[src/rtl/rob_nport_pkg.sv]
// Shared types for the rob_nport reorder buffer: ROB entry and CDB result layouts.
package rob_nport_pkg;

  localparam int XLEN      = 32;
  localparam int CDB_IDX_W = 8;
  localparam int EXC_W     = 5;

  typedef struct packed {
    logic [XLEN-1:0]  pc;
    logic [4:0]       rd_idx;
    logic             res_ready;
    logic [XLEN-1:0]  res_value;
    logic             except_raised;
    logic [EXC_W-1:0] except_code;
  } rob_entry_t;

  typedef struct packed {
    logic [CDB_IDX_W-1:0] rob_idx;
    logic [XLEN-1:0]      res_value;
    logic                 except_raised;
    logic [EXC_W-1:0]     except_code;
  } cdb_data_t;

endpackage

[src/rtl/rob_nport_if.sv]
// Issue, commit, lookup, CDB and squash/flush signals of rob_nport.
// master = pipeline side driving the ROB, slave = the ROB itself.
interface rob_nport_if #(
  parameter int DEPTH   = 8,
  parameter int NUM_CDB = 2
);
  localparam int IDXW = $clog2(DEPTH);

  logic                                          flush_i;
  logic                                          squash_valid_i;
  logic [IDXW-1:0]                               squash_idx_i;
  logic                                          issue_valid_i;
  logic                                          issue_ready_o;
  rob_nport_pkg::rob_entry_t                     issue_data_i;
  logic [IDXW-1:0]                               issue_tail_idx_o;
  logic [IDXW-1:0]                               issue_rs1_rob_idx_i;
  logic [IDXW-1:0]                               issue_rs2_rob_idx_i;
  logic                                          issue_rs1_ready_o;
  logic                                          issue_rs2_ready_o;
  logic [rob_nport_pkg::XLEN-1:0]                issue_rs1_value_o;
  logic [rob_nport_pkg::XLEN-1:0]                issue_rs2_value_o;
  logic [IDXW:0]                                 occupancy_o;
  logic                                          comm_valid_o;
  logic                                          comm_ready_i;
  rob_nport_pkg::rob_entry_t                     comm_data_o;
  logic [IDXW-1:0]                               comm_head_idx_o;
  logic [NUM_CDB-1:0]                            cdb_valid_i;
  rob_nport_pkg::cdb_data_t [NUM_CDB-1:0]        cdb_data_i;

  modport master (
    output flush_i, squash_valid_i, squash_idx_i,
    output issue_valid_i, issue_data_i, issue_rs1_rob_idx_i, issue_rs2_rob_idx_i,
    output comm_ready_i, cdb_valid_i, cdb_data_i,
    input  issue_ready_o, issue_tail_idx_o, issue_rs1_ready_o, issue_rs2_ready_o,
    input  issue_rs1_value_o, issue_rs2_value_o, occupancy_o,
    input  comm_valid_o, comm_data_o, comm_head_idx_o
  );

  modport slave (
    input  flush_i, squash_valid_i, squash_idx_i,
    input  issue_valid_i, issue_data_i, issue_rs1_rob_idx_i, issue_rs2_rob_idx_i,
    input  comm_ready_i, cdb_valid_i, cdb_data_i,
    output issue_ready_o, issue_tail_idx_o, issue_rs1_ready_o, issue_rs2_ready_o,
    output issue_rs1_value_o, issue_rs2_value_o, occupancy_o,
    output comm_valid_o, comm_data_o, comm_head_idx_o
  );

endinterface

[src/rtl/rob_nport.sv]
// Reorder buffer with NUM_CDB result write ports, full flush and partial squash.
// Optional ROB_CDB_BYPASS_EN forwards same-cycle CDB results to operand lookups.
module rob_nport
  import rob_nport_pkg::*;
#(
  parameter int DEPTH   = 8,
  parameter int NUM_CDB = 2
) (
  input  logic       clk_i,
  input  logic       rst_n_i,
  rob_nport_if.slave rob_if
);
  localparam int IDXW = $clog2(DEPTH);
  localparam int CNTW = IDXW + 1;

  logic [IDXW-1:0]  head_q, head_d, tail_q, tail_d;
  logic [CNTW-1:0]  count_q, count_d;
  logic [DEPTH-1:0] valid_q, valid_d;
  rob_entry_t       data_q [DEPTH];
  rob_entry_t       data_d [DEPTH];

  logic             issue_ready, comm_valid, push, pop, squash;
  logic [IDXW-1:0]  sq_dist;
  logic [DEPTH-1:0] squashed;
  logic [DEPTH-1:0] cdb_hit;
  cdb_data_t        cdb_sel [DEPTH];
  logic [IDXW-1:0]  rs_idx   [2];
  logic             rs_ready [2];
  logic [XLEN-1:0]  rs_value [2];

  assign issue_ready = (count_q != CNTW'(DEPTH)) && !rob_if.squash_valid_i && !rob_if.flush_i;
  assign comm_valid  = (count_q != '0);
  assign push        = rob_if.issue_valid_i && issue_ready;
  assign pop         = comm_valid && rob_if.comm_ready_i;
  assign squash      = rob_if.squash_valid_i && !rob_if.flush_i;
  assign sq_dist     = rob_if.squash_idx_i - head_q;

  // Entries further from head than the mispredicted instruction are younger and get dropped.
  always_comb begin
    for (int i = 0; i < DEPTH; i++) begin
      squashed[i] = squash && ((IDXW'(i) - head_q) > sq_dist);
    end
  end

  // Per-entry CDB port select; scanning downwards lets the lowest-numbered port win.
  always_comb begin
    for (int i = 0; i < DEPTH; i++) begin
      cdb_hit[i] = 1'b0;
      cdb_sel[i] = '0;
      for (int k = NUM_CDB - 1; k >= 0; k--) begin
        if (rob_if.cdb_valid_i[k] && (rob_if.cdb_data_i[k].rob_idx[IDXW-1:0] == IDXW'(i))) begin
          cdb_hit[i] = 1'b1;
          cdb_sel[i] = rob_if.cdb_data_i[k];
        end
      end
    end
  end

  for (genvar k = 0; k < NUM_CDB; k++) begin : g_cdb
    logic unused_idx_hi;
    assign unused_idx_hi = ^rob_if.cdb_data_i[k].rob_idx[CDB_IDX_W-1:IDXW];

    for (genvar j = k + 1; j < NUM_CDB; j++) begin : g_pair
      a_cdb_idx_unique : assert property (@(posedge clk_i) disable iff (!rst_n_i)
        !(rob_if.cdb_valid_i[k] && rob_if.cdb_valid_i[j] &&
          (rob_if.cdb_data_i[k].rob_idx[IDXW-1:0] == rob_if.cdb_data_i[j].rob_idx[IDXW-1:0])));
    end
  end

  a_squash_idx_valid : assert property (@(posedge clk_i) disable iff (!rst_n_i)
    squash |-> valid_q[rob_if.squash_idx_i]);

  // NOTE: every next-state variable takes its current value first, so no path can infer a latch.
  always_comb begin
    head_d  = head_q;
    tail_d  = tail_q;
    count_d = count_q;
    valid_d = valid_q;
    data_d  = data_q;
    if (rob_if.flush_i) begin
      head_d  = '0;
      tail_d  = '0;
      count_d = '0;
      valid_d = '0;
    end else begin
      for (int i = 0; i < DEPTH; i++) begin
        if (cdb_hit[i] && valid_q[i] && !squashed[i] && !(push && (tail_q == IDXW'(i)))) begin
          data_d[i].res_ready     = 1'b1;
          data_d[i].res_value     = cdb_sel[i].res_value;
          data_d[i].except_raised = cdb_sel[i].except_raised;
          data_d[i].except_code   = cdb_sel[i].except_code;
        end
      end
      if (push) begin
        data_d[tail_q]  = rob_if.issue_data_i;
        valid_d[tail_q] = 1'b1;
        tail_d          = tail_q + IDXW'(1);
      end
      if (pop) begin
        valid_d[head_q] = 1'b0;
        head_d          = head_q + IDXW'(1);
      end
      count_d = count_q + CNTW'(push) - CNTW'(pop);
      if (squash) begin
        valid_d = valid_d & ~squashed;
        tail_d  = rob_if.squash_idx_i + IDXW'(1);
        count_d = CNTW'(sq_dist) + CNTW'(1) - CNTW'(pop);
      end
    end
  end

  // NOTE: the entry array is reset too, because its contents are visible on comm_data_o and the lookup values.
  always_ff @(posedge clk_i or negedge rst_n_i) begin
    if (!rst_n_i) begin
      head_q  <= '0;
      tail_q  <= '0;
      count_q <= '0;
      valid_q <= '0;
      for (int i = 0; i < DEPTH; i++) data_q[i] <= '0;
    end else begin
      // NOTE: non-blocking updates keep all state reading pre-edge values regardless of statement order.
      head_q  <= head_d;
      tail_q  <= tail_d;
      count_q <= count_d;
      valid_q <= valid_d;
      data_q  <= data_d;
    end
  end

  assign rs_idx[0] = rob_if.issue_rs1_rob_idx_i;
  assign rs_idx[1] = rob_if.issue_rs2_rob_idx_i;

  always_comb begin
    for (int p = 0; p < 2; p++) begin
      rs_ready[p] = valid_q[rs_idx[p]] && data_q[rs_idx[p]].res_ready;
      rs_value[p] = data_q[rs_idx[p]].res_value;
`ifdef ROB_CDB_BYPASS_EN
      if (valid_q[rs_idx[p]] && cdb_hit[rs_idx[p]]) begin
        rs_ready[p] = 1'b1;
        rs_value[p] = cdb_sel[rs_idx[p]].res_value;
      end
`endif
    end
  end

  assign rob_if.issue_ready_o     = issue_ready;
  assign rob_if.issue_tail_idx_o  = tail_q;
  assign rob_if.occupancy_o       = count_q;
  assign rob_if.comm_valid_o      = comm_valid;
  assign rob_if.comm_data_o       = data_q[head_q];
  assign rob_if.comm_head_idx_o   = head_q;
  assign rob_if.issue_rs1_ready_o = rs_ready[0];
  assign rob_if.issue_rs1_value_o = rs_value[0];
  assign rob_if.issue_rs2_ready_o = rs_ready[1];
  assign rob_if.issue_rs2_value_o = rs_value[1];

endmodule

[src/flat_wrapper.sv]
// flat-port wrapper written by rule: the top's interface ports become plain ports
module rob_nport_flat import rob_nport_pkg::*;
#(
  parameter int DEPTH   = 8,
  parameter int NUM_CDB = 2
)
  (clk_i, rst_n_i, rob_if_flush_i, rob_if_squash_valid_i, rob_if_squash_idx_i, rob_if_issue_valid_i, rob_if_issue_data_i, rob_if_issue_rs1_rob_idx_i, rob_if_issue_rs2_rob_idx_i, rob_if_comm_ready_i, rob_if_cdb_valid_i, rob_if_cdb_data_i, rob_if_issue_ready_o, rob_if_issue_tail_idx_o, rob_if_issue_rs1_ready_o, rob_if_issue_rs2_ready_o, rob_if_issue_rs1_value_o, rob_if_issue_rs2_value_o, rob_if_occupancy_o, rob_if_comm_valid_o, rob_if_comm_data_o, rob_if_comm_head_idx_o);
  rob_nport_if #(.DEPTH(DEPTH), .NUM_CDB(NUM_CDB)) rob_if_i ();
  input  logic clk_i;
  input  logic rst_n_i;
  input wire logic [$bits(rob_if_i.flush_i)-1:0] rob_if_flush_i;
  input wire logic [$bits(rob_if_i.squash_valid_i)-1:0] rob_if_squash_valid_i;
  input wire logic [$bits(rob_if_i.squash_idx_i)-1:0] rob_if_squash_idx_i;
  input wire logic [$bits(rob_if_i.issue_valid_i)-1:0] rob_if_issue_valid_i;
  input wire logic [$bits(rob_if_i.issue_data_i)-1:0] rob_if_issue_data_i;
  input wire logic [$bits(rob_if_i.issue_rs1_rob_idx_i)-1:0] rob_if_issue_rs1_rob_idx_i;
  input wire logic [$bits(rob_if_i.issue_rs2_rob_idx_i)-1:0] rob_if_issue_rs2_rob_idx_i;
  input wire logic [$bits(rob_if_i.comm_ready_i)-1:0] rob_if_comm_ready_i;
  input wire logic [$bits(rob_if_i.cdb_valid_i)-1:0] rob_if_cdb_valid_i;
  input wire logic [$bits(rob_if_i.cdb_data_i)-1:0] rob_if_cdb_data_i;
  output wire logic [$bits(rob_if_i.issue_ready_o)-1:0] rob_if_issue_ready_o;
  output wire logic [$bits(rob_if_i.issue_tail_idx_o)-1:0] rob_if_issue_tail_idx_o;
  output wire logic [$bits(rob_if_i.issue_rs1_ready_o)-1:0] rob_if_issue_rs1_ready_o;
  output wire logic [$bits(rob_if_i.issue_rs2_ready_o)-1:0] rob_if_issue_rs2_ready_o;
  output wire logic [$bits(rob_if_i.issue_rs1_value_o)-1:0] rob_if_issue_rs1_value_o;
  output wire logic [$bits(rob_if_i.issue_rs2_value_o)-1:0] rob_if_issue_rs2_value_o;
  output wire logic [$bits(rob_if_i.occupancy_o)-1:0] rob_if_occupancy_o;
  output wire logic [$bits(rob_if_i.comm_valid_o)-1:0] rob_if_comm_valid_o;
  output wire logic [$bits(rob_if_i.comm_data_o)-1:0] rob_if_comm_data_o;
  output wire logic [$bits(rob_if_i.comm_head_idx_o)-1:0] rob_if_comm_head_idx_o;
  assign rob_if_i.flush_i = rob_if_flush_i;
  assign rob_if_i.squash_valid_i = rob_if_squash_valid_i;
  assign rob_if_i.squash_idx_i = rob_if_squash_idx_i;
  assign rob_if_i.issue_valid_i = rob_if_issue_valid_i;
  assign rob_if_i.issue_data_i = rob_if_issue_data_i;
  assign rob_if_i.issue_rs1_rob_idx_i = rob_if_issue_rs1_rob_idx_i;
  assign rob_if_i.issue_rs2_rob_idx_i = rob_if_issue_rs2_rob_idx_i;
  assign rob_if_i.comm_ready_i = rob_if_comm_ready_i;
  assign rob_if_i.cdb_valid_i = rob_if_cdb_valid_i;
  assign rob_if_i.cdb_data_i = rob_if_cdb_data_i;
  assign rob_if_issue_ready_o = rob_if_i.issue_ready_o;
  assign rob_if_issue_tail_idx_o = rob_if_i.issue_tail_idx_o;
  assign rob_if_issue_rs1_ready_o = rob_if_i.issue_rs1_ready_o;
  assign rob_if_issue_rs2_ready_o = rob_if_i.issue_rs2_ready_o;
  assign rob_if_issue_rs1_value_o = rob_if_i.issue_rs1_value_o;
  assign rob_if_issue_rs2_value_o = rob_if_i.issue_rs2_value_o;
  assign rob_if_occupancy_o = rob_if_i.occupancy_o;
  assign rob_if_comm_valid_o = rob_if_i.comm_valid_o;
  assign rob_if_comm_data_o = rob_if_i.comm_data_o;
  assign rob_if_comm_head_idx_o = rob_if_i.comm_head_idx_o;
  rob_nport #(.DEPTH(DEPTH), .NUM_CDB(NUM_CDB)) u_core (.clk_i(clk_i), .rst_n_i(rst_n_i), .rob_if(rob_if_i));
endmodule
[config.mk]
export PLATFORM = asap7
export DESIGN_NAME = rob_nport_flat
export DESIGN_NICKNAME = d
export VERILOG_FILES = /design/src/rtl/rob_nport_pkg.sv /design/src/rtl/rob_nport_if.sv /design/src/rtl/rob_nport.sv /design/src/flat_wrapper.sv
export SDC_FILE = /design/constraint.sdc
export NUM_CORES = 2
export LEC_CHECK = 0
export ABC_CLOCK_PERIOD_IN_PS = 848
export BUFFER_PORTS_ARGS = -buffer_cell BUFx2_ASAP7_75t_R
export CORE_UTILIZATION = 50
export CORNER = TC
export DETAILED_ROUTE_END_ITERATION = 7
export PLACE_DENSITY = 0.73
export SYNTH_ARGS = -nofsm -noshare
export SYNTH_HDL_FRONTEND = slang
export SYNTH_SLANG_ARGS = --single-unit
[constraint.sdc]
# times in ps, capacitances in fF
create_clock -name clk_i -period 848 [get_ports clk_i]
set_input_delay 169.6 -clock clk_i [delete_from_list [all_inputs] [get_ports clk_i]]
set_output_delay 169.6 -clock clk_i [all_outputs]
set_load 0.5 [all_outputs]
[asap7_excerpts/config.mk]
# From asap7/config.mk (excerpt)
# The design's config.mk overrides what is set with ?=.
export DONT_USE_CELLS          = *x1p*_ASAP7* *xp*_ASAP7*
export DONT_USE_CELLS          += SDF* ICG*
export IO_PLACER_H             ?= M4
export IO_PLACER_V             ?= M5
export MIN_ROUTING_LAYER       ?= M2
export MIN_CLK_ROUTING_LAYER   ?= M4
export MAX_ROUTING_LAYER       ?= M7
[asap7_excerpts/tech.lef]
# From asap7/lef/asap7_tech_1x_201209.lef (excerpt)
LAYER M2
  TYPE ROUTING ;
  DIRECTION HORIZONTAL ;
  WIDTH 0.018 ;
  PITCH 0.045 0.036 ;
END M2
LAYER M3
  TYPE ROUTING ;
  DIRECTION VERTICAL ;
  PITCH 0.036 ;
  WIDTH 0.018 ;
END M3
LAYER M4
  TYPE ROUTING ;
  DIRECTION HORIZONTAL ;
  PITCH 0.048 ;
  WIDTH 0.024 ;
END M4
LAYER M5
  TYPE ROUTING ;
  DIRECTION VERTICAL ;
  PITCH 0.048 ;
  WIDTH 0.024 ;
END M5
LAYER M6
  TYPE ROUTING ;
  DIRECTION HORIZONTAL ;
  PITCH 0.064 ;
  WIDTH 0.032 ;
END M6
LAYER M7
  TYPE ROUTING ;
  DIRECTION VERTICAL ;
  PITCH 0.064 ;
  WIDTH 0.032 ;
  TYPE ROUTING ;
  DIRECTION VERTICAL ;
END M7
# From asap7/lef/asap7sc7p5t_28_R_1x_220121a.lef (excerpt)
SITE asap7sc7p5t
  CLASS CORE ;
  SIZE 0.054 BY 0.270 ;
END asap7sc7p5t
[asap7_excerpts/setRC.tcl]
# From asap7/setRC.tcl (excerpt)
# kohm/um and fF/um, for estimates until the routed wires are extracted.
set_layer_rc -layer M2 -resistance 4.62311E-02 -capacitance 1.84542E-01
set_layer_rc -layer M3 -resistance 3.63251E-02 -capacitance 1.53955E-01
set_layer_rc -layer M4 -resistance 2.03083E-02 -capacitance 1.89434E-01
set_layer_rc -layer M5 -resistance 1.93005E-02 -capacitance 1.71593E-01
set_layer_rc -layer M6 -resistance 1.18619E-02 -capacitance 1.76146E-01
set_layer_rc -layer M7 -resistance 1.25311E-02 -capacitance 1.47030E-01
set_wire_rc -signal -resistance 3.23151E-02 -capacitance 1.73323E-01
set_wire_rc -clock -resistance 5.13971E-02 -capacitance 1.44549E-01
[asap7_excerpts/cells.lib]
/* Parts of the Liberty data used for synthesis and timing (excerpt, values as in the source).
   Cells: for some kinds of gate, the type with the most total area after synthesis. It also covers
   part of the worst setup path after synthesis. Delay tables are given for some arcs of that path.
   Where several tables fit an arc's edges, the slowest sets its delay; tables that set no delay on
   this path are left out. Further tables are examples, with their first few index points only.
   Units and nominal conditions, the same in each file, are given once. Everything else is left out.
   */
/* asap7/lib/NLDM/asap7sc7p5t_AO_RVT_TT_nldm_211120.lib.gz */
library (asap7sc7p5t_AO_RVT_TT_nldm_211120) {
  delay_model : table_lookup;
  capacitive_load_unit (1,ff);
  leakage_power_unit : "1pW";
  time_unit : "1ps";
  voltage_unit : "1V";
  input_threshold_pct_fall : 50;
  input_threshold_pct_rise : 50;
  nom_temperature : 25;
  nom_voltage : 0.7;
  output_threshold_pct_fall : 50;
  output_threshold_pct_rise : 50;
  slew_lower_threshold_pct_fall : 10;
  slew_lower_threshold_pct_rise : 10;
  slew_upper_threshold_pct_fall : 90;
  slew_upper_threshold_pct_rise : 90;
  operating_conditions (PVT_0P7V_25C) {
    process : 1;
    temperature : 25;
    voltage : 0.7;
  }
  cell (AO21x1_ASAP7_75t_R) {
    area : 0.08748;
    leakage_power () {
      value : 121.333;
    }
    pin (Y) {
      direction : output;
      function : "(A1 * A2) + (B)";
    }
    pin (A1) {
      direction : input;
      capacitance : 0.556025;
      rise_capacitance : 0.556025;
      fall_capacitance : 0.547479;
    }
    pin (A2) {
      direction : input;
      capacitance : 0.57002;
      rise_capacitance : 0.57002;
      fall_capacitance : 0.56961;
    }
    pin (B) {
      direction : input;
      capacitance : 0.570737;
      rise_capacitance : 0.56451;
      fall_capacitance : 0.570737;
    }
  }
}
/* asap7/lib/NLDM/asap7sc7p5t_INVBUF_RVT_TT_nldm_220122.lib.gz */
library (asap7sc7p5t_INVBUF_RVT_TT_nldm_211120) {
  cell (BUFx2_ASAP7_75t_R) {
    area : 0.0729;
    leakage_power () {
      value : 136.426;
    }
    pin (Y) {
      direction : output;
      function : "A";
    }
    pin (A) {
      direction : input;
      capacitance : 0.534279;
      rise_capacitance : 0.534279;
      fall_capacitance : 0.53423;
    }
  }
}
/* asap7/lib/NLDM/asap7sc7p5t_OA_RVT_TT_nldm_211120.lib.gz */
library (asap7sc7p5t_OA_RVT_TT_nldm_211120) {
  lu_table_template (delay_template_7x7_x1) {
    variable_1 : input_net_transition;
    variable_2 : total_output_net_capacitance;
  }
  cell (OA211x2_ASAP7_75t_R) {
    area : 0.11664;
    leakage_power () {
      value : 158.446;
    }
    pin (Y) {
      direction : output;
      function : "(A1 * B * C) + (A2 * B * C)";
      timing () {
        related_pin : "B";
        timing_sense : positive_unate;
        timing_type : combinational;
        when : "(A1 * A2 * C)";
        cell_fall (delay_template_7x7_x1) {
          index_1 ("5, 10, 20, 40, 80, 160, 320");
          index_2 ("1.44, 2.88, 5.76, 11.52, 23.04, 46.08, 92.16");
          values ( \
            "35.09, 39.0991, 45.5272, 56.2338, 75.6081, 113.393, 188.486", \
            "36.8354, 40.8781, 47.2683, 57.9714, 77.4708, 115.231, 190.341", \
            "40.1358, 44.159, 50.5925, 61.3056, 80.8182, 118.601, 193.693", \
            "47.7278, 51.6978, 58.1822, 68.9126, 88.4301, 126.244, 201.343", \
            "61.6576, 65.7377, 72.195, 82.9658, 102.491, 140.269, 215.308", \
            "82.877, 87.5061, 94.5731, 105.796, 125.486, 163.275, 238.28", \
            "113.474, 118.779, 126.622, 138.773, 158.961, 196.839, 271.905" \
          );
        }
      }
    }
    pin (A1) {
      direction : input;
      capacitance : 0.488092;
      rise_capacitance : 0.483123;
      fall_capacitance : 0.488092;
    }
    pin (A2) {
      direction : input;
      capacitance : 0.516908;
      rise_capacitance : 0.516651;
      fall_capacitance : 0.516908;
    }
    pin (B) {
      direction : input;
      capacitance : 0.393812;
      rise_capacitance : 0.393812;
      fall_capacitance : 0.387549;
    }
    pin (C) {
      direction : input;
      capacitance : 0.404454;
      rise_capacitance : 0.404454;
      fall_capacitance : 0.395856;
    }
  }
}
/* asap7/lib/NLDM/asap7sc7p5t_SEQ_RVT_TT_nldm_220123.lib */
library (asap7sc7p5t_SEQ_RVT_TT_nldm_220123) {
  power_lut_template (passive_power_template_7x1) {
    variable_1 : input_transition_time;
  }
  cell (DFFASRHQNx1_ASAP7_75t_R) {
    area : 0.37908;
    leakage_power () {
      value : 288.555;
    }
    pin (QN) {
      direction : output;
      function : "IQN";
    }
    pin (CLK) {
      direction : input;
      capacitance : 0.462899;
      rise_capacitance : 0.462899;
      fall_capacitance : 0.461096;
      internal_power () {
        when : "(!D * !RESETN * !SETN * !QN)";
        rise_power (passive_power_template_7x1) {
          index_1 ("5, 10");
          values ( \
            "0.267014, 0.264108" \
          );
        }
      }
    }
    pin (D) {
      direction : input;
      capacitance : 0.561679;
      rise_capacitance : 0.561679;
      fall_capacitance : 0.558755;
    }
    pin (RESETN) {
      direction : input;
      capacitance : 0.73979;
      rise_capacitance : 0.73979;
      fall_capacitance : 0.737324;
    }
    pin (SETN) {
      direction : input;
      capacitance : 1.07945;
      rise_capacitance : 1.07724;
      fall_capacitance : 1.07945;
    }
    ff (IQN,IQNN) {
      clear : "!SETN";
      clocked_on : "CLK";
      next_state : "!D";
      preset : "!RESETN";
    }
  }
}
/* asap7/lib/NLDM/asap7sc7p5t_SIMPLE_RVT_TT_nldm_211120.lib.gz */
library (asap7sc7p5t_SIMPLE_RVT_TT_nldm_211120) {
  lu_table_template (delay_template_7x7_x1) {
    variable_1 : input_net_transition;
    variable_2 : total_output_net_capacitance;
  }
  cell (NAND2x1_ASAP7_75t_R) {
    area : 0.08748;
    leakage_power () {
      value : 91.2355;
    }
    pin (Y) {
      direction : output;
      function : "(!A) + (!B)";
    }
    pin (A) {
      direction : input;
      capacitance : 0.990183;
      rise_capacitance : 0.990183;
      fall_capacitance : 0.953971;
    }
    pin (B) {
      direction : input;
      capacitance : 0.990331;
      rise_capacitance : 0.988843;
      fall_capacitance : 0.990331;
    }
  }
  cell (OR2x2_ASAP7_75t_R) {
    area : 0.08748;
    pin (Y) {
      direction : output;
      function : "(A) + (B)";
      timing () {
        related_pin : "A";
        timing_sense : positive_unate;
        timing_type : combinational;
        cell_fall (delay_template_7x7_x1) {
          index_1 ("5, 10, 20, 40, 80, 160, 320");
          index_2 ("1.44, 2.88, 5.76, 11.52, 23.04, 46.08, 92.16");
          values ( \
            "23.2918, 26.7255, 32.4017, 42.4112, 61.4513, 99.0137, 173.956", \
            "24.6665, 28.09, 33.7801, 43.8243, 62.8844, 100.444, 175.38", \
            "27.2694, 30.695, 36.3814, 46.4346, 65.4767, 103.042, 177.969", \
            "31.9169, 35.3714, 41.1203, 51.1075, 70.1353, 107.706, 182.579", \
            "38.7276, 42.3863, 48.3044, 58.5858, 77.6791, 115.239, 190.132", \
            "48.0485, 51.9842, 58.2556, 68.774, 88.0652, 125.72, 200.74", \
            "60.8858, 65.2665, 72.0401, 82.9915, 102.564, 140.017, 214.952" \
          );
        }
      }
    }
    pin (A) {
      direction : input;
      capacitance : 0.506717;
      rise_capacitance : 0.495458;
      fall_capacitance : 0.506717;
    }
    pin (B) {
      direction : input;
      capacitance : 0.520764;
      rise_capacitance : 0.520764;
      fall_capacitance : 0.519559;
    }
  }
}
Yosys cells after proc, flatten, opt, wreduce, memory -nomap -nowiden. Cells that the tools add are included.

Input bits: 185. Output and inout port bits: 154. Bits in registers: 626. Word-level logic and storage cells: 292.

Bitwise operators: 10. Equality and inequality tests: 22. Reduce and logical (&&, ||, !) cells: 91. $lt $le $gt $ge: 19. Mux-type cells: 82. Add/subtract/negate cells: 16.

Operator list (number): $mux W39 (20); $bmux W76 S3 (3); $bwmux W608 (1); $mux W38 (16); $mux W571 (1); $demux W76 S3 (1); $mux W76 (3); $logic_and A1 B1 Y1 (66); $mux W8 (6); $eq A3 B3 Y1 const B (12); $gt A3 B3 Y1 (8); $mux W1 (20); $eq A3 B2 Y1 const B (6); $logic_not A1 Y1 (18); $and A8 B8 Y8 (2); $ge A4 B4 Y1 const B (4); $lt A3 B4 Y1 const B (4); $not A3 Y4 (4); $not A8 Y8 (2); $mux W3 (5); $sub A3 B3 Y3 const A (4); $add A3 B1 Y3 const B (3); $eq A3 B1 Y1 const B (3); $logic_not A3 Y1 (3); 18 further kinds (25).

Longest topological paths before layout.
Depth in word-level cells: 13. Depth in mapped cells: 15. Mapped depth without buffers: 9.

Worst setup path before layout. OpenSTA, ideal clock, no wires.

Path kind: input-to-reg. Start point: in rob_if_squash_idx_i[0]. End point: reg u_core.data_q[265] (netlist name). Path slack: 304.8 ps. Required time: 819.5 ps. Arrival time: 514.7 ps. Buffers on the path: 3. Setup time: 28.5 ps. Cell stages on the path: 11. Cells stage by stage: BUFx3 OR2x2 FAx1 INVx1 OA211x2 OR5x1 AOI21x1 BUFx3 BUFx3 AOI211x1 AOI22x1.

Cells in the longest elaborated chain, start to end: 10.

RTL lines: start: declaration (RTL line flat_wrapper.sv:13) `input wire logic [$bits(rob_if_i.squash_idx_i)-1:0] rob_if_squash_idx_i;`; $sub A3 B3 Y3 * (RTL line rob_nport.sv:36) `assign sq_dist = rob_if.squash_idx_i - head_q;`; $gt A3 B3 Y1 * (RTL line rob_nport.sv:41) `squashed[i] = squash && ((IDXW'(i) - head_q) > sq_dist);`; $logic_and A1 B1 Y1 * (RTL line rob_nport.sv:41); $logic_not A1 Y1 * (RTL line rob_nport.sv:87) `if (cdb_hit[i] && valid_q[i] && !squashed[i] && !(push && (tail_q == IDXW'(i)))) begin`; $logic_and A1 B1 Y1 * (2 in a row) (RTL line rob_nport.sv:87); $mux W39 * (RTL line rob_nport.sv:87); $mux W39 * (RTL line rob_nport.sv:80) `if (rob_if.flush_i) begin`; $bwmux W608 (RTL line rob_nport.sv:95) `data_d[tail_q] = rob_if.issue_data_i;`; $mux W571 * (RTL line rob_nport.sv:94) `if (push) begin`; end signal: assignment (RTL line rob_nport.sv:126) `data_q <= data_d;`; end: declaration (RTL line rob_nport.sv:19) `rob_entry_t data_q [DEPTH];`.

Mark *: on every way between the ends. The rest lies on a longest branch, timed or not. The select of a mux whose other input is x is not followed. A chain may end at the register's enable or synchronous reset.

Worst setup path in the final report.
Start point: reg u_core.head_q[0], in the netlist u_core.rob_if.comm_head_idx_o[0]. End point: out rob_if_comm_data_o[40].

Cells in the longest elaborated chain, start to end: 4.

RTL lines: start: declaration (RTL line rob_nport.sv:16) `logic [IDXW-1:0] head_q, head_d, tail_q, tail_d;`; start signal: assignment (RTL line rob_nport.sv:115) `head_q <= '0;`; start signal: assignment (RTL line rob_nport.sv:122) `head_q <= head_d;`; $not A3 Y4 (not written as such) (RTL line rob_nport.sv:150) `assign rob_if.comm_data_o = data_q[head_q];`; $bmux W76 S3 (RTL line rob_nport.sv:150); $mux W76 (not written as such) (2 in a row) (RTL line rob_nport.sv:150); end: declaration (RTL line flat_wrapper.sv:29) `output wire logic [$bits(rob_if_i.comm_data_o)-1:0] rob_if_comm_data_o;`.

Every way passes these cells. The select of a mux whose other input is x is not followed.

The excerpt's cells in the synthesized netlist.
Cells by type: DFFASRHQNx1 (number 626, area of all instances 237.304 µm²); AO21x1 (number 814, area of all instances 71.209 µm²); OA211x2 (number 474, area of all instances 55.287 µm²); NAND2x1 (number 559, area of all instances 48.901 µm²); BUFx2 (number 524, area of all instances 38.200 µm²); OR2x2 (number 58, area of all instances 5.074 µm²); types not in the excerpt (38) (number 2448, area of all instances 234.986 µm²); total (number 5503, area of all instances 690.961 µm²).

Cell delays on the worst setup path before layout. OpenSTA, ideal clock, no wires.

Path kind: input-to-reg. Input arrival: 169.6 ps.

Arcs: BUFx3 (timing arc A->Y, transitions fall->fall, slew at the input 0.0 ps, load capacitance 5.19 fF, cell delay 20.2 ps); OR2x2 (timing arc A->Y, transitions fall->fall, slew at the input 16.3 ps, load capacitance 2.99 fF, cell delay 29.9 ps); FAx1 (timing arc CI->SN, transitions fall->rise, slew at the input 16.6 ps, load capacitance 2.20 fF, cell delay 64.2 ps); INVx1 (timing arc A->Y, transitions rise->fall, slew at the input 75.0 ps, load capacitance 0.97 fF, cell delay 19.0 ps); OA211x2 (timing arc B->Y, transitions fall->fall, slew at the input 22.0 ps, load capacitance 0.94 fF, cell delay 39.5 ps); OR5x1 (timing arc D->Y, transitions fall->fall, slew at the input 13.9 ps, load capacitance 2.18 fF, cell delay 54.9 ps); AOI21x1 (timing arc A1->Y, transitions fall->rise, slew at the input 26.7 ps, load capacitance 1.68 fF, cell delay 18.8 ps); BUFx3 (timing arc A->Y, transitions rise->rise, slew at the input 22.8 ps, load capacitance 8.19 fF, cell delay 31.0 ps); BUFx3 (timing arc A->Y, transitions rise->rise, slew at the input 28.1 ps, load capacitance 8.67 fF, cell delay 33.1 ps); AOI211x1 (timing arc B->Y, transitions rise->fall, slew at the input 29.6 ps, load capacitance 1.12 fF, cell delay 17.0 ps); AOI22x1 (timing arc B2->Y, transitions fall->rise, slew at the input 32.4 ps, load capacitance 0.56 fF, cell delay 17.4 ps).

Arrival time: 514.7 ps. Required time: 819.5 ps. Path slack: 304.8 ps.

==> summary.txt <==
Floorplanning
  – Number of placement rows: 137
  – Number of I/O pins: 339
  – Starting utilization of the core area: 50.35%
  – Width of the die: 39.17 um
  – Full die area: 1535 um2
  – Placeable Area: 1372 um2
  – Die H: 39.17 um

Critical path
  – Bufs and invs on worst path: 4
  – Crit path top cell by count: BUFx10
  – Maximum single-stage delay on the critical path: 71 ps
  – Element type at the critical path end: output pin
  – Max Fanout on Critical Path: 135
  – Cell depth of the worst flop-to-flop path: 9
  – Crit-path leading delay family: buffers and inverters
  – FF-to-FF Start: u_core.rob_if.comm_head_idx_o[1]
  – Critical path, cell by cell: BUFx3, BUFx10, BUFx10, OA211x2, OR3x1, OA21x2, BUFx2
  – Data arrival time at the worst-slack endpoint: 596 ps
  – WP data required: 678 ps
  – Setup crit start: u_core.rob_if.comm_head_idx_o[0]
  – Reg2Reg Setup Slack: 190 ps
  – Startpoint type of the worst setup path: flip-flop
  – Path type of the worst setup path: flip-flop to output pin
  – Worst R2R End: u_core.data_q[105]
  – Cell with the biggest individual delay on the critical path: OA211x2

Clocking
  – Clock-pin transition on the worst setup and hold timing paths: 19 ps
  – Hold-fix buffer count after cts: 0
  – CTS buffer count: 39
  – Maximum buffer depth of the clock tree: 3
  – H-Tree Depth: 2
  – Number of buffers inserted to repair setup after CTS: 0
  – Clock tree root buffer cell: BUFx8
  – Clock latency on the worst-skew pair: 103 ps
  – TritonCTS clock tree: done
  – Sinks on the clock net: 626
  – Post-cts resize count: 0

Flow run
  – MaxCap Viol Count: 0

Timing
  – Upper clock frequency limit: 1306 MHz
  – Worst-Margin Slew: 386.5 ps
  – Largest clock skew in the final design: 10.84 ps
  – Max-slew headroom: -20.77%
  – Final setup violation count: 0
  – Number of max-slew violations in the final report: 53
  – Final number of hold-violating endpoints: 0
  – Setup repair after global routing missed its margin: false
  – Tcrit/Tclk final: 90.28%
  – Min cycle time layout: 765.5 ps
  – Worst hold slack after final layout: 56.52 ps
  – Total negative slack: 0 ps

Routing
  – DRC violation count after routing: 0
  – Iter 0 DRT Violations: 2026
  – DR WL M3: 10030 um
  – Final wirelength: 22260 um
  – Pre-Repair DR Iteration Count: 7
  – M2 Routed Length: 6438 um
  – WL/cell: 3.483 um
  – Wire length on M4: 4853 um
  – Uppermost layer routed: M7
  – Via total after detailed routing: 59330
  – Remaining antenna violation count after routing: 0
  – Vias/cell: 9.281

Yosys
  – Total number of yosys warnings: 1
  – Most common cell in the synthesized netlist: AO21x1
  – Synth cell types: 44
  – Dominant synthesized flop cell: DFFASRHQNx1
  – Most frequent cells after synthesis: AO21x1 (814), DFFASRHQNx1 (626), NAND2x1 (559)
  – Portion of the post-synthesis area used by sequential elements: 34.34%
  – Async set-or-reset flop fraction in the synthesized netlist: 100.0%
  – Most area-hungry cell type in the Yosys netlist: DFFASRHQNx1
  – Fraction of post-synthesis cell area in the top cell type by area: 34.34%
  – Gate count of the mapped netlist: 5503
  – Largest cells by area after synthesis: DFFASRHQNx1 (34%), AO21x1 (10%), OA211x2 (8.0%)
  – Synthesized area divided by synthesized cell count: 0.1256 um2
  – Post-synthesis instance area: 691.0 um2
  – Count of state elements after synthesis: 626

Run status
  – Violated checks: slew limit
  – Run status: finished, violations left

Place
  – Final weighted congestion of routability-driven global placement: 0.5957
  – Detailed Place HPWL: 12850 um
  – Total instance count after detailed placement: 6322
  – I/O Buffers: 328

Worst hold path
  – Hold Crit Class: flip-flop to flip-flop
  – Hold worst-path end: u_core.data_q[252]
  – Instance count along the most critical hold path: 1
  – Worst hold path startpoint: u_core.data_q[252]

GRT
  – Largest net degree at the start of global routing: 136
  – Overall fraction of global-route tracks in use: 16.70%
  – Remaining Overflow, GRT: 0
  – Wire length of the first global-routing pass: 31350 um
  – Number of global-route vias before repair: 49910

Finish
  – Antenna Cells: 0
  – Filler-free cell count of the finished design: 6392
  – Nets: 6209
  – Synthesis-to-finish area growth: 6.681%
  – Fraction of layout cells with a size suffix above 1: 28.60%

Power
  – IR Drop Worst-Case VDD: 2.721 mV
  – Power density cells: 5063 nW/um2
  – Leakage power figure: 561.8 nW
[registers in the layout, summed over array words and instances, names as in the netlist]
name,cells
u_core.data_q,608
u_core.valid_q,8
u_core.rob_if.occupancy_o,4
u_core.rob_if.comm_head_idx_o,3
u_core.rob_if.issue_tail_idx_o,3
[cells by family (layout without fill, tap and decap cells)]
family / count (synthesis) / after routing / share of synthesized area (%)
AO/OA/AOI/OAI: 2175 / 2175 / 34.33
XOR/XNOR: 13 / 13 / 0.3039
adder cells (fa/ha/maj): 3 / 3 / 0.08862
buffers and inverters: 948 / 869 / 8.761
flip-flops: 626 / 626 / 34.34
other: 1 / 626 / 0.006330
AND/OR/NAND/NOR: 1737 / 1737 / 22.17
[where the power goes]
group	leakage, nW	switching [W]	internal, W
combinational	427	0.000811	0.000916
clock	24.3	0.000347	0.000368
sequential	111	0.000214	0.00108
[layout by cell type (no fill, tap or decap), drive strengths merged, types with 5 or more instances in the layout]
master	instances
NAND2	560
AOI211	41
AO221	119
AOI21	127
INV	373
AOI22	195
XNOR2	10
NOR2	292
DFFASRHQN	626
OR4	14
NOR3	5
OR3	174
OA211	474
OAI21	49
AND2	327
AO32	5
AND4	14
OA21	340
TIEHI	626
AND3	288
AO21	814
OR2	58
BUF	492
[layout make-up]
class | instances | area [um2]
inverters | 365 | 16.11
repair buffers | 435 | 36.44
well taps | 343 | 10.00
clock inverters | 12 | 2.216
tie cells | 626 | 27.38
multi-input cells | 3928 | 393.1
fillers | 7121 | 635.1
flip-flops and latches | 626 | 237.3
clock buffers | 57 | 14.59
[worst max path at each step]
stage,endpoint,depth (start not counted),slack [ps]
after floorplan,u_core.data_q[265],11,305
after global placement,rob_if_issue_rs2_value_o[8],7,143
after detailed placement,rob_if_issue_rs2_value_o[8],7,142
after CTS,rob_if_comm_data_o[72],8,113
after global routing,rob_if_comm_data_o[40],7,70
final,rob_if_comm_data_o[40],7,82
[layer usage]
layer	vias to the layer above	global-route usage (%)
M1	19680	-
M2	32090	38.66
M3	6767	31.70
M4	734	8.051
M5	55	3.801
M6	8	0.4250
M7	-	0.1048
[through the flow]
step / setup slack [ps] / total power (W) / area [um2] / util (%)
floorplan: 304.8 / 0.002672 / 718.3 / -
global placement: 142.7 / 0.002983 / 719.9 / 52.46
detailed placement: 141.7 / 0.003004 / 719.9 / 52.46
CTS: 113.4 / 0.003703 / 736.7 / 53.68
global route: 70.42 / 0.003833 / 737.1 / 53.72
finish: 82.47 / 0.003732 / 737.1 / 53.72
No activity file was read; power rests on OpenSTA's default activity.
